## src/rtl/regfile_pkg.sv

```systemverilog
// Shared constants and types for the register-file write-back arbiter.
package regfile_pkg;

  localparam int unsigned DATA_W   = 19;
  localparam int unsigned ADDR_W   = 5;
  localparam int unsigned NUM_REGS = 32;

  // Which producer queue supplies the head popped this cycle.
  typedef enum logic {
    CH_ALU = 1'b0,
    CH_MEM = 1'b1
  } ch_sel_e;

endpackage

```

## src/rtl/wb_fifo.sv

```systemverilog
// In-order result queue for one producer. Each slot carries a valid bit so the
// owner can see every queued destination address.
module wb_fifo #(
  parameter int unsigned DEPTH  = 2,
  parameter int unsigned ADDR_W = 5,
  parameter int unsigned DATA_W = 19
) (
  input  logic                          clk,
  input  logic                          rst,
  input  logic                          push,
  input  logic [ADDR_W-1:0]             push_addr,
  input  logic [DATA_W-1:0]             push_data,
  input  logic                          pop,
  output logic                          full,
  output logic                          empty,
  output logic [ADDR_W-1:0]             head_addr,
  output logic [DATA_W-1:0]             head_data,
  output logic [DEPTH-1:0][ADDR_W-1:0]  entry_addr,
  output logic [DEPTH-1:0]              entry_valid
);

  localparam int unsigned PtrW = (DEPTH > 1) ? $clog2(DEPTH) : 1;

  logic [DEPTH-1:0][ADDR_W-1:0] addr_q;
  logic [DEPTH-1:0][DATA_W-1:0] data_q;
  logic [DEPTH-1:0]             valid_q;
  logic [PtrW-1:0]              wr_ptr_q;
  logic [PtrW-1:0]              rd_ptr_q;
  logic                         push_ok;
  logic                         pop_ok;

  function automatic logic [PtrW-1:0] ptr_inc(input logic [PtrW-1:0] p);
    return (p == PtrW'(DEPTH - 1)) ? '0 : p + 1'b1;
  endfunction

  // Slots fill in order, so the queue is full/empty exactly when all/none are valid.
  always_comb begin
    full        = &valid_q;
    empty       = ~|valid_q;
    push_ok     = push && !full;
    pop_ok      = pop && !empty;
    head_addr   = addr_q[rd_ptr_q];
    head_data   = data_q[rd_ptr_q];
    entry_addr  = addr_q;
    entry_valid = valid_q;
  end

  // Storage, slot valid bits and circular pointers.
  always_ff @(posedge clk or posedge rst) begin
    if (rst) begin
      addr_q   <= '0;
      data_q   <= '0;
      valid_q  <= '0;
      wr_ptr_q <= '0;
      rd_ptr_q <= '0;
    end else begin
      if (push_ok) begin
        addr_q[wr_ptr_q]  <= push_addr;
        data_q[wr_ptr_q]  <= push_data;
        valid_q[wr_ptr_q] <= 1'b1;
        wr_ptr_q          <= ptr_inc(wr_ptr_q);
      end
      // Push is refused when full and pop needs non-empty, so the slots differ.
      if (pop_ok) begin
        valid_q[rd_ptr_q] <= 1'b0;
        rd_ptr_q          <= ptr_inc(rd_ptr_q);
      end
    end
  end

endmodule

```

## src/rtl/regfile_wb_arbiter.sv

```systemverilog
// Merges ALU and load-unit results into the single register-file write port.
// MEM has priority; a starvation counter forces an ALU win after a run of losses.
module regfile_wb_arbiter #(
  parameter int unsigned DATA_W       = regfile_pkg::DATA_W,
  parameter int unsigned ADDR_W       = regfile_pkg::ADDR_W,
  parameter int unsigned FIFO_DEPTH   = 2,
  parameter int unsigned STARVE_LIMIT = 3
) (
  input  logic                             clk,
  input  logic                             rst,
  input  logic                             alu_valid,
  output logic                             alu_ready,
  input  logic [ADDR_W-1:0]                alu_addr,
  input  logic [DATA_W-1:0]                alu_data,
  input  logic                             mem_valid,
  output logic                             mem_ready,
  input  logic [ADDR_W-1:0]                mem_addr,
  input  logic [DATA_W-1:0]                mem_data,
  output logic                             wr_en,
  output logic [ADDR_W-1:0]                wr_addr,
  output logic [DATA_W-1:0]                wr_data,
  output logic [regfile_pkg::NUM_REGS-1:0] pending,
  output logic                             idle
);

  import regfile_pkg::*;

  localparam int unsigned CntW = (STARVE_LIMIT > 0) ? $clog2(STARVE_LIMIT + 1) : 1;

  logic                             alu_full, alu_empty, mem_full, mem_empty;
  logic                             alu_push, mem_push, alu_pop, mem_pop, any_pop;
  logic [ADDR_W-1:0]                alu_head_addr, mem_head_addr, pop_addr;
  logic [DATA_W-1:0]                alu_head_data, mem_head_data, pop_data;
  logic [FIFO_DEPTH-1:0][ADDR_W-1:0] alu_ent_addr, mem_ent_addr;
  logic [FIFO_DEPTH-1:0]            alu_ent_valid, mem_ent_valid;
  ch_sel_e                          sel;
  logic [CntW-1:0]                  starve_q, starve_d;
  logic                             wr_en_q, wr_en_d;
  logic [ADDR_W-1:0]                wr_addr_q, wr_addr_d;
  logic [DATA_W-1:0]                wr_data_q, wr_data_d;

  // Ready drops during reset so nothing is accepted while state is being cleared.
  always_comb begin
    alu_ready = !alu_full && !rst;
    mem_ready = !mem_full && !rst;
    alu_push  = alu_valid && alu_ready;
    mem_push  = mem_valid && mem_ready;
  end

  wb_fifo #(
    .DEPTH  (FIFO_DEPTH),
    .ADDR_W (ADDR_W),
    .DATA_W (DATA_W)
  ) u_alu_fifo (
    .clk         (clk),
    .rst         (rst),
    .push        (alu_push),
    .push_addr   (alu_addr),
    .push_data   (alu_data),
    .pop         (alu_pop),
    .full        (alu_full),
    .empty       (alu_empty),
    .head_addr   (alu_head_addr),
    .head_data   (alu_head_data),
    .entry_addr  (alu_ent_addr),
    .entry_valid (alu_ent_valid)
  );

  wb_fifo #(
    .DEPTH  (FIFO_DEPTH),
    .ADDR_W (ADDR_W),
    .DATA_W (DATA_W)
  ) u_mem_fifo (
    .clk         (clk),
    .rst         (rst),
    .push        (mem_push),
    .push_addr   (mem_addr),
    .push_data   (mem_data),
    .pop         (mem_pop),
    .full        (mem_full),
    .empty       (mem_empty),
    .head_addr   (mem_head_addr),
    .head_data   (mem_head_data),
    .entry_addr  (mem_ent_addr),
    .entry_valid (mem_ent_valid)
  );

  // Arbitration, starvation tracking and next write-port values.
  always_comb begin
    sel = CH_MEM;
    if (mem_empty || (!alu_empty && starve_q == CntW'(STARVE_LIMIT))) begin
      sel = CH_ALU;
    end
    any_pop = !alu_empty || !mem_empty;
    alu_pop = any_pop && (sel == CH_ALU);
    mem_pop = any_pop && (sel == CH_MEM);

    starve_d = starve_q;
    if (alu_empty || sel == CH_ALU) begin
      starve_d = '0;
    end else if (starve_q != CntW'(STARVE_LIMIT)) begin
      starve_d = starve_q + 1'b1;
    end

    pop_addr = (sel == CH_ALU) ? alu_head_addr : mem_head_addr;
    pop_data = (sel == CH_ALU) ? alu_head_data : mem_head_data;

    // Register 0 is hard-wired: its writes are dropped and the port holds.
    wr_en_d   = any_pop && (pop_addr != '0);
    wr_addr_d = wr_en_d ? pop_addr : wr_addr_q;
    wr_data_d = wr_en_d ? pop_data : wr_data_q;
  end

  // Write-port and starvation registers.
  always_ff @(posedge clk or posedge rst) begin
    if (rst) begin
      starve_q  <= '0;
      wr_en_q   <= 1'b0;
      wr_addr_q <= '0;
      wr_data_q <= '0;
    end else begin
      starve_q  <= starve_d;
      wr_en_q   <= wr_en_d;
      wr_addr_q <= wr_addr_d;
      wr_data_q <= wr_data_d;
    end
  end

  // Scoreboard view: every register with a write queued or on the port.
  always_comb begin
    pending = '0;
    for (int unsigned i = 0; i < FIFO_DEPTH; i++) begin
      if (alu_ent_valid[i]) pending[alu_ent_addr[i]] = 1'b1;
      if (mem_ent_valid[i]) pending[mem_ent_addr[i]] = 1'b1;
    end
    if (wr_en_q) pending[wr_addr_q] = 1'b1;
    pending[0] = 1'b0;
    wr_en   = wr_en_q;
    wr_addr = wr_addr_q;
    wr_data = wr_data_q;
    idle    = alu_empty && mem_empty && !wr_en_q;
  end

endmodule

```

## config.mk

```make
export PLATFORM = ihp-sg13g2
export DESIGN_NAME = regfile_wb_arbiter
export DESIGN_NICKNAME = d
export VERILOG_FILES = /design/src/rtl/regfile_pkg.sv /design/src/rtl/wb_fifo.sv /design/src/rtl/regfile_wb_arbiter.sv
export SDC_FILE = /design/constraint.sdc
export NUM_CORES = 1
export LEC_CHECK = 0
export BUFFER_PORTS_ARGS = -buffer_cell sg13g2_buf_2
export CAP_MARGIN = 10
export CORE_AREA = 18 18 122 227
export DETAILED_ROUTE_END_ITERATION = 6
export DIE_AREA = 0 0 140 245
export PLACE_DENSITY = 0.87
export SLEW_MARGIN = 20
export SYNTH_ARGS = -nofsm -noshare
export SYNTH_HDL_FRONTEND = slang
export SYNTH_SLANG_ARGS = --single-unit
```

## constraint.sdc

```tcl
create_clock -name clk -period 5.3 [get_ports clk]
set_input_delay 1.06 -clock clk [delete_from_list [all_inputs] [get_ports clk]]
set_output_delay 1.06 -clock clk [all_outputs]
set_load 0.02 [all_outputs]
```

==> impl_results.md, run 1 <==
- # nets final: 894
- Synthesis-to-finish area growth: 17.3%
- Crit-path max FO: 7
- Violations in the final reports: max-fanout violations
- Period Utilization, post-route: 0.499
- Clock root buffer: sg13g2_buf_8
- IO Pins: 112
- Setup slack after layout: 2.66 ns
- Sum of routed wire length over all layers: 27.5 mm
- Initial antenna violation count: 0
- Max Clock Skew: 0.00778 ns
- Die area: 34,300 µm²
- Clock tree from TritonCTS: built
- Library cells used by synthesis: 31
- Clock Path Buffers: 3
- Crit end category: output pin
- Launching element type of the critical path: register
- Worst EP required: 4.24 ns
- Max-fanout violation count: 1
- Gate count of the mapped netlist: 677
- Width of the chip: 140 µm
- WL/cell: 32.7 µm
- DRT iter0 DRCs: 503
- Gr ovfl total: 0
- Power Density: 342 nW/µm²
- Average cell area after synthesis: 19.2 µm²
- Wire length of the first global-routing pass: 42.6 mm
- Weighted congestion reported at the end of routability-driven placement: 0.514
- Final min period: 2.64 ns
- Metal3 WL post-DR: 12.7 mm
- Chip Height: 245 µm
- Clock-pin slew on the worst setup and hold paths: 0.02 ns
- Number of rows created at floorplan: 55
- Post-DR vias/cell: 7.13
- Number of global-route vias before repair: 6,034
- Maximum vdd drop: 3.79 mV
- Setup repair after global routing missed its margin: false
- Aggregate negative setup slack: 0 ns
- Number of input and output port buffers inserted: 110
- Initial Util: 0.604
- Max-cap viol count: 0
- HPWL after detailed placement: 20.1 mm
- Netlist area before placement: 13,000 µm²
- Worst max-slew margin expressed relative to the limit: 0.797
- Most common library cell in the layout ignoring fill and taps: sg13g2_mux2_1
- Post-CTS sizing: 0
- Proportion of synthesized chip area in sequential cells: 0.493
- Most frequent cells in the layout: sg13g2_mux2_1 (141), sg13g2_dfrbpq_1 (131), sg13g2_buf_2 (110)
- Fin. max-slew vios: 0
- Total number of vias: 6,010
- Slew at the pin closest to its max-slew limit: 0.509 ns
- Critical path class: register to output pin
- Maximum number of pins on one net before global-route repair: 17
- Max Freq: 0.378 GHz
- Worst slack after detailed placement: 2.82 ns
- H-tree Lvls: 5
- Fraction of final layout cells sized beyond drive strength 1: 0.203
- Syn Nets: 729
- Result of the run: finished with violations
- Router iterations before antenna repair: 5
- Remaining antenna violation count after routing: 0
- Final setup viols: 0
- WP data arrival: 1.58 ns
- TritonCTS buffer count: 49
- Antenna diode count: 0
- Routed length on Metal4: 1.62 mm
- Number of synthesis warnings: 1
- Core box area: 21,600 µm²
- # DRC: 0
- Clock sink total: 131
- Post-CTS setup buffer count: 0
- Number of tap cells inserted: 0
- Flip-flop and latch count after synthesis: 131
- Static Leakage: 528 nW
- Worst hold path type: register to register
- Final hold violations: 0
- Clock latency on the worst-skew pair: 0.37 ns
- Global-route usage over all layers: 0.109
- Number of fill cells in the layout: 905
- Count of hold buffers inserted by post-cts repair: 0
- Metal2 layer wirelength in the final routing: 13.2 mm
==> area by class of cell <==
| cell class | count | area (µm²) | share of cell area |
|---|---|---|---|
| clock buffer | 49 | 1500 | 0.0985 |
| clock inverter | 3 | 16.3 | 0.00107 |
| multi-input combinational | 467 | 5760 | 0.377 |
| sequential | 131 | 6420 | 0.420 |
| timing repair buffer | 170 | 1430 | 0.0939 |
| inverter | 22 | 134 | 0.00879 |
| tie | 1 | 7.26 | 0.000475 |
==> state kept, by name, indices dropped and copies added, names as in the netlist, 2 cells and up <==
signal,flops
starve_q,2
u_alu_fifo.data_q,38
u_alu_fifo.entry_addr,10
u_alu_fifo.entry_valid,2
u_mem_fifo.data_q,38
u_mem_fifo.entry_addr,10
u_mem_fifo.entry_valid,2
wr_addr,5
wr_data,19
==> cell usage after synthesis (all sizes together) <==
cell      n  area share
a21o      5      0.0049
a21oi    45       0.032
a221oi    5      0.0056
a22oi    66       0.055
and2     33       0.023
and3     24       0.023
buf      56       0.054
dfrbpq  131        0.49
inv      22       0.010
mux2    141        0.20
nand2    35       0.020
nand2b    1     0.00070
nand3    36       0.025
nor2     27       0.015
nor2b     6      0.0042
nor3     29       0.024
nor4      2      0.0033
o21ai     3      0.0021
or2       4      0.0028
or3       1     0.00098
tielo     1     0.00056
xnor2     4      0.0045
==> power breakdown <==
part	internal [mW]	switching, mW	total, mW
Combinational	0.785	0.867	1.65
Sequential	2.05	0.268	2.31
Clock	0.895	0.365	1.26
Total	3.72	1.50	5.22
==> worst max-delay path, cell delays in order, from the launching register on <==
cell	delay [ns]
sg13g2_dfrbpq_1	0.25
sg13g2_inv_1	0.11
sg13g2_nor3_1	0.44
sg13g2_a22oi_1	0.19
sg13g2_nand3_1	0.11
sg13g2_buf_2	0.12
==> stage by stage <==
stage / power [mW] / instance area (µm²) / cells / utilization / hold slack [ns]
after floorplan: 3.57 / 13000 / 677 / - / 0.262
after global placement: 3.84 / 13800 / 791 / 0.638 / 0.281
after detailed placement: 3.91 / 13800 / 791 / 0.638 / 0.285
after CTS: 5.21 / 15300 / 843 / 0.709 / 0.297
after global routing: 5.44 / 15300 / 843 / 0.709 / 0.309
final: 5.22 / 15300 / 843 / 0.709 / 0.302
==> routing by layer <==
layer	up-vias	part of all wire	GRT usage
Metal1	2875	-	-
Metal2	2833	0.48	0.270
Metal3	298	0.46	0.173
Metal4	4	0.059	0.00504
Metal5	-	0.0012	0
==> worst paths after layout <==
kind / from / endpoint / slack, ns / cells past startpoint
min in group asynchronous: rst / u_mem_fifo.data_q[16]$_DFFE_PP0P_ / 1.09 / 2
min reg2reg: u_alu_fifo.wr_ptr_q$_DFFE_PP0P_ / u_alu_fifo.wr_ptr_q$_DFFE_PP0P_ / 0.30 / 1
max reg2reg: u_alu_fifo.rd_ptr_q$_DFFE_PP0P_ / wr_data[11]$_DFFE_PP0P_ / 3.54 / 7
min: u_alu_fifo.wr_ptr_q$_DFFE_PP0P_ / u_alu_fifo.wr_ptr_q$_DFFE_PP0P_ / 0.30 / 1
max in group asynchronous: rst / u_mem_fifo.data_q[3]$_DFFE_PP0P_ / 3.50 / 5
max: u_mem_fifo.entry_valid[1]$_DFF_PP0_ / pending[28] / 2.66 / 5
==> cell families after synthesis <==
| kind of cell | after synthesis | share of synthesized area |
|---|---|---|
| AOI/OAI and AO/OA | 124 | 0.0994 |
| xor gates and xnor gates | 4 | 0.00446 |
| other | 1 | 0.000558 |
| buffers and inverters | 78 | 0.0640 |
| muxes | 141 | 0.197 |
| and+or+nand+nor | 198 | 0.142 |
| DFF | 131 | 0.493 |
Power figures use the tool's default switching activity.
==> run 2, diff against run 1 <==
Settings changed: CORE_AREA 18 18 122 227 to 18 18 125 234, DIE_AREA 0 0 140 245 to 0 0 143 252, PLACE_DENSITY 0.87 to 0.83.
Clock period 5.3 ns to 2.5 ns, I/O delays scaled along.
==> run 2 against run 1 <==
The flow still finishes with violations (max-fanout violations); worst setup slack worse by 2.3 ns; register-to-register slack worse by 2.8 ns; power up 110%; count of clock-buffer cells in the layout unchanged; combinational power up 120%; sequential share of layout area about the same; via count up 5.4%; cell count unchanged; largest cell class unchanged; largest power group unchanged.
==> impl_results.md, run 2 (synthesis gave the netlist of run 1 again) <==
- Violations in the final reports: max-fanout violations (unchanged)
- Synthesis-to-finish area growth: 17.3% (about the same)
- Maximum vdd drop: 5.71 mV (was 3.79 mV)
- Launching element type of the critical path: register (unchanged)
- Initial Util: 0.577 (was 0.604)
- Number of stages on the worst hold path: 1 (unchanged)
- Number of input and output port buffers inserted: 110 (unchanged)
- Initial antenna violation count: 0 (unchanged)
- Post-CTS sizing: 0 (unchanged)
- Clock latency on the worst-skew pair: 0.37 ns (about the same)
- Chip Height: 252 µm (was 245 µm)
- Final hold violations: 0 (unchanged)
- Master of the slowest instance on the critical path: sg13g2_nor3_1 (unchanged)
- Count of hold buffers inserted by post-cts repair: 0 (unchanged)
- Clock sink total: 131 (unchanged)
- Remaining antenna violation count after routing: 0 (unchanged)
- Max Freq: 0.471 GHz
- Crit path from: u_alu_fifo.entry_valid[1]$_DFF_PP0_ (was u_mem_fifo.entry_valid[1]$_DFF_PP0_)
- WP data arrival: 1.62 ns (was 1.58 ns)
- Cells on worst reg2reg path: 8 (was 7)
- Worst flop-to-flop path startpoint: u_alu_fifo.rd_ptr_q$_DFFE_PP0P_ (unchanged)
- Period Utilization, post-route: 0.848
- Number of global-route vias before repair: 6,176 (was 6,034)
- Core box area: 22,600 µm² (was 21,600 µm²)
- Crit end category: output pin (unchanged)
- Critical path class: register to output pin (unchanged)
- Crit-path max FO: 7 (unchanged)
- Weighted congestion reported at the end of routability-driven placement: 0.663 (was 0.514)
- HPWL after detailed placement: 22.8 mm (was 20.1 mm)
- Die area: 36,000 µm² (was 34,300 µm²)
- Slowest stage delay, CP: 0.45 ns (was 0.44 ns)
- Power Density: 734 nW/µm² (was 342 nW/µm²)
- Fin. max-slew vios: 0 (unchanged)
- TritonCTS buffer count: 49 (unchanged)
- Destination of the worst register-to-register timing path: wr_data[13]$_DFFE_PP0P_ (was wr_data[11]$_DFFE_PP0P_)
- Wire length of the first global-routing pass: 45.6 mm (was 42.6 mm)
- Sequential Area: 6420 µm² (unchanged)
- H-tree Lvls: 5 (unchanged)
- Max Clock Skew: 0.00624 ns (was 0.00778 ns)
- Router iterations before antenna repair: 5 (unchanged)
- Setup repair after global routing missed its margin: false (unchanged)
- IO Pins: 112 (unchanged)
- Max-fanout violation count: 1 (unchanged)
- Flop2flop setup slack: 0.77 ns (was 3.54 ns)
- Max-cap viol count: 0 (unchanged)
- Worst slack after detailed placement: 0.746 ns (was 2.82 ns)
- Post-CTS setup buffer count: 0 (unchanged)
- Most common library cell in the layout ignoring fill and taps: sg13g2_mux2_1 (unchanged)
- Worst hold path type: register to register (unchanged)
- Result of the run: finished with violations (unchanged)
- Clock Path Buffers: 3 (unchanged)
- Worst EP required: 2.00 ns (was 4.24 ns)
- Post-DR vias/cell: 7.51 (was 7.13)
- Most frequent cells in the layout: sg13g2_mux2_1 (141), sg13g2_dfrbpq_1 (131), sg13g2_buf_2 (110) (unchanged)
- Number of rows created at floorplan: 56 (was 55)
- Number of fill cells in the layout: 986 (was 905)
- Gr ovfl total: 0 (unchanged)
- Final min period: 2.12 ns
- End of the critical path: pending[24] (was pending[28])
- Global-route usage over all layers: 0.115 (was 0.109)
- Antenna diode count: 0 (unchanged)
- Sum of routed wire length over all layers: 30.6 mm (was 27.5 mm)
- Fraction of final layout cells sized beyond drive strength 1: 0.204 (was 0.203)
- Slew at the pin closest to its max-slew limit: 0.528 ns (was 0.509 ns)
- DRT iter0 DRCs: 648 (was 503)
- Area used by multi-input combinational logic: 5760 µm² (unchanged)
- Final setup viols: 0 (unchanged)
- Width of the chip: 143 µm (was 140 µm)
- # nets final: 894 (unchanged)
- Number of tap cells inserted: 0 (unchanged)
- Worst max-slew margin expressed relative to the limit: 0.789 (was 0.797)
- Static Leakage: 587 nW (was 528 nW)
- Aggregate negative setup slack: 0 ns (unchanged)
- # DRC: 0 (unchanged)
- Clock tree from TritonCTS: built (unchanged)
- List of cells traversed by the critical path: inv_1 -> nor3_1 -> a22oi_1 -> nand3_1 -> buf_2 (unchanged)
- WL/cell: 36.2 µm (was 32.7 µm)
- Total number of vias: 6,334 (was 6,010)
- Setup slack after layout: 0.379 ns (was 2.66 ns)
- Clock root buffer: sg13g2_buf_8 (unchanged)
- Clock-pin slew on the worst setup and hold paths: 0.02 ns (about the same)
- Maximum number of pins on one net before global-route repair: 17 (unchanged)
-- run 2: cell count changes in the layout (fill, tap and decap cells not counted) --
cell	before	now
sg13g2_inv_1	23	22
sg13g2_inv_2	1	2
-- run 2: worst min path at each step --
| stage | slack (ns) | start | end |
|---|---|---|---|
| after CTS | 0.30 | starve_q[0]$_DFF_PP0_ | starve_q[0]$_DFF_PP0_ |
| after global routing | 0.30 | alu_data[4] | u_alu_fifo.data_q[4]$_DFFE_PP0P_ |
| final | 0.30 | u_alu_fifo.wr_ptr_q$_DFFE_PP0P_ | u_alu_fifo.wr_ptr_q$_DFFE_PP0P_ |
| after global placement | 0.28 | starve_q[0]$_DFF_PP0_ | starve_q[0]$_DFF_PP0_ |
| after detailed placement | 0.29 | u_mem_fifo.wr_ptr_q$_DFFE_PP0P_ | u_mem_fifo.wr_ptr_q$_DFFE_PP0P_ |
| after floorplan | 0.26 | starve_q[0]$_DFF_PP0_ | starve_q[0]$_DFF_PP0_ |
-- run 2: critical path, delay by kind of cell (launching register included) --
family	cells	cell delay, ns
AOI/OAI and AO/OA	1	0.27
buffers and inverters	2	0.21
DFF	1	0.22
and+or+nand+nor	2	0.55
-- run 2: routing by layer --
metal / vias up / wire length (µm) / track usage
Metal2: 3010 / 15900 / 0.308
Metal1: 2882 / - / -
Metal5: - / 117 / 0
Metal4: 33 / 3150 / 0.0232
Metal3: 409 / 11400 / 0.145
-- run 2: area by class of cell --
cell class | instances | area share
inverter | 22 | 0.00891
tie | 1 | 0.000475
clock inverter | 3 | 0.00107
clock buffer | 49 | 0.0985
multi-input combinational | 467 | 0.377
sequential | 131 | 0.420
timing repair buffer | 170 | 0.0938
-- run 2: report_power, final --
group / switching, mW / total (mW) / internal [mW]
logic: 1.95 / 3.62 / 1.66
registers: 0.579 / 4.91 / 4.34
clock network: 0.776 / 2.67 / 1.90
-- run 2: per-stage QoR --
stage          std cells   util  hold slack (ns)  total power, mW  instance area [µm²]
2_1_floorplan        677      -            0.262             7.55                13000
3_3_place_gp         791  0.610            0.277             8.22                13800
3_5_place_dp         791  0.610            0.290             8.38                13800
4_1_cts              843  0.677            0.298             11.1                15300
5_1_grt              843  0.677            0.300             11.6                15300
6_report             843  0.677            0.299             11.2                15300
==> run 3, diff against run 2 <==
Settings changed: CORE_AREA 18 18 125 234 to 18 18 131 246, DIE_AREA 0 0 143 252 to 0 0 149 264, PLACE_DENSITY 0.83 to 0.78.
Clock period 2.5 ns to 1.7 ns, I/O delays scaled along.
==> run 3 against run 2 <==
The flow still finishes with violations (max-fanout violations); die area is 9.2% higher; worst setup slack worse by 0.36 ns; combinational power is 48% higher; design area is 2.6% higher; power is 47% higher; sequential share of layout area is 1.0 points lower; worst hold slack worse by 0.12 ns; utilization is 6.2 points lower.
==> impl_results.md, run 3 (synthesis gave the netlist of run 1 again) <==
- Count of hold buffers inserted by post-cts repair: 0 (unchanged)
- Number of tap cells inserted: 0 (unchanged)
- HPWL after detailed placement: 20.9 mm (was 22.8 mm)
- Int Power: 11.8 mW (was 7.90 mW)
- Aggregate negative setup slack: 0 ns (unchanged)
- DRT iter0 DRCs: 444 (was 648)
- TritonCTS buffer count: 49 (unchanged)
- Final hold slack: 0.178 ns (was 0.299 ns)
- Number of input and output port buffers inserted: 110 (unchanged)
- Gr ovfl total: 0 (unchanged)
- Worst hold path type: input port to register (was register to register)
- Worst EP required: 1.36 ns (was 2.00 ns)
- Clock-pin slew on the worst setup and hold paths: 0.02 ns (about the same)
- Launching element type of the critical path: register (unchanged)
- Initial antenna violation count: 0 (unchanged)
- Max-cap viol count: 0 (unchanged)
- # nets final: 916 (was 894)
- Initial Util: 0.511 (was 0.577)
- Placed cell count: 807 (was 791)
- Clock latency on the worst-skew pair: 0.36 ns (was 0.37 ns)
- Crit-path max FO: 8 (was 7)
- Max-fanout violation count: 1 (unchanged)
- WP data arrival: 1.34 ns (was 1.62 ns)
- Metal2 usage: 0.221 (was 0.308)
- Weighted congestion reported at the end of routability-driven placement: 0.548 (was 0.663)
- Max Clock Skew: 0.00608 ns (was 0.00624 ns)
- Period Utilization, post-route: 0.991
- Synthesis-to-finish area growth: 20.3% (was 17.3%)
- Slew at the pin closest to its max-slew limit: 0.403 ns (was 0.528 ns)
- Number of non-filler instances in the completed layout: 865 (was 843)
- Final min period: 1.68 ns
- Clock Path Buffers: 3 (unchanged)
- Core box area: 25,500 µm² (was 22,600 µm²)
- Share of power burned in combinational logic: 0.324 (was 0.323)
- Post-DR vias/cell: 6.83 (was 7.51)
- Clock tree from TritonCTS: built (unchanged)
- Crit end category: output pin (unchanged)
- Maximum number of pins on one net before global-route repair: 17 (unchanged)
- Share of total power in sequential cells: 0.439 (about the same)
- Metal3 Usage GRT: 0.165 (was 0.145)
- Die area: 39,300 µm² (was 36,000 µm²)
- Clock power share: 0.237 (was 0.239)
- Number of rows created at floorplan: 60 (was 56)
- Result of the run: finished with violations (unchanged)
- H-tree Lvls: 5 (unchanged)
- Sequential Area: 6420 µm² (about the same)
- Fin. max-slew vios: 0 (unchanged)
- Static Leakage: 750 nW (was 587 nW)
- Antenna diode count: 0 (unchanged)
- Worst max-slew margin expressed relative to the limit: 0.839 (was 0.789)
- Clock sink total: 131 (unchanged)
- Maximum vdd drop: 12.4 mV (was 5.71 mV)
- Width of the chip: 149 µm (was 143 µm)
- Clock root buffer: sg13g2_buf_8 (unchanged)
- WL/cell: 32.1 µm (was 36.2 µm)
- # DRC: 0 (unchanged)
- Total number of vias: 5,908 (was 6,334)
- Final hold violations: 0 (unchanged)
- Power Density: 1050 nW/µm² (was 734 nW/µm²)
- Setup repair after global routing missed its margin: true (was false)
- Final setup viols: 0 (unchanged)
- Most frequent cells in the layout: sg13g2_mux2_1 (141), sg13g2_dfrbpq_1 (128), sg13g2_buf_2 (123) (was sg13g2_mux2_1 (141), sg13g2_dfrbpq_1 (131), sg13g2_buf_2 (110))
- Number of global-route vias before repair: 6,105 (was 6,176)
- Violations in the final reports: max-fanout violations (unchanged)
- Sum of routed wire length over all layers: 27.8 mm (was 30.6 mm)
- Chip Height: 264 µm (was 252 µm)
- Router iterations before antenna repair: 5 (unchanged)
- Critical path class: register to output pin (unchanged)
- Fraction of final layout cells sized beyond drive strength 1: 0.246 (was 0.204)
- Area used by multi-input combinational logic: 5840 µm² (was 5760 µm²)
- IO Pins: 112 (unchanged)
- Number of fill cells in the layout: 1,212 (was 986)
- Metal4 Resource Use GR: 0.000692 (was 0.0232)
- Remaining antenna violation count after routing: 0 (unchanged)
- Global-route usage over all layers: 0.0955 (was 0.115)
- Most common library cell in the layout ignoring fill and taps: sg13g2_mux2_1 (unchanged)
- Wire length of the first global-routing pass: 42.3 mm (was 45.6 mm)
- Busiest layer in global routing: Metal2 (unchanged)
- Fraction of power spent switching nets: 0.285 (was 0.295)
- Net switching component of the power: 4.69 mW (was 3.31 mW)
- Max Freq: 0.594 GHz
==> run 3: layout make-up <==
cell class,instances,area share
repair buffers,192,0.111
clock buffers,49,0.0960
clock inverters,3,0.00104
tie cells,1,0.000463
multi-input cells,467,0.373
flip-flops and latches,131,0.410
inverters,22,0.00915
==> run 3: what timing repair did <==
| item | CTS | global route |
|---|---|---|
| setup buffers | 0 | 6 |
| setup endpoints to repair | 7 | 27 |
| resized for setup | 3 | 26 |
| pin swaps | 0 | 6 |
==> run 3: final timing paths <==
path                                                           start                                   end  slack, ns  depth (start not counted)
worst max-delay path            u_alu_fifo.entry_addr[5]$_DFFE_PP0P_                           pending[25]       0.02                          5
max in group asynchronous                                        rst  u_mem_fifo.entry_addr[9]$_DFFE_PP0P_       0.79                          5
min in group asynchronous                                        rst     u_mem_fifo.data_q[17]$_DFFE_PP0P_       0.27                          2
worst min-delay path                                     mem_data[5]     u_mem_fifo.data_q[24]$_DFFE_PP0P_       0.18                          2
worst max register to register   u_alu_fifo.entry_valid[0]$_DFF_PP0_               wr_data[14]$_DFFE_PP0P_       0.32                          7
worst min register to register                 starve_q[0]$_DFF_PP0_                 starve_q[0]$_DFF_PP0_       0.29                          1
==> run 3: per-layer routing <==
metal	wire length, µm	vias up
Metal2	12900	2705
Metal4	1360	13
Metal3	13400	261
Metal1	-	2929
Metal5	47	-
==> run 3: worst max-delay path, stage by stage (launching register included) <==
cell and delay [ns]:
sg13g2_dfrbpq_1 0.25, sg13g2_inv_1 0.11, sg13g2_nor3_2 0.30, sg13g2_a22oi_1 0.15
sg13g2_nand3_1 0.07, sg13g2_buf_2 0.11
==> run 3: metrics by stage <==
step	utilization	area, µm²	power [mW]	worst slack (ns)
global placement	0.545	13900	12.1	0.260
finish	0.615	15700	16.5	0.0161
floorplan	-	13000	11.1	0.00640
global route	0.615	15700	17.2	-0.0600
detailed placement	0.545	13900	12.3	0.213
CTS	0.605	15400	16.3	0.0101
==> run 3: power by group through the flow <==
| stage | logic (mW) | clock network [mW] | registers, mW |
|---|---|---|---|
| after floorplan | 4.14 | 0 | 6.97 |
| after global placement | 4.92 | 0 | 7.16 |
| after detailed placement | 5.06 | 0 | 7.21 |
| after CTS | 5.13 | 3.91 | 7.22 |
| after global routing | 5.76 | 4.06 | 7.40 |
| final | 5.34 | 3.90 | 7.24 |
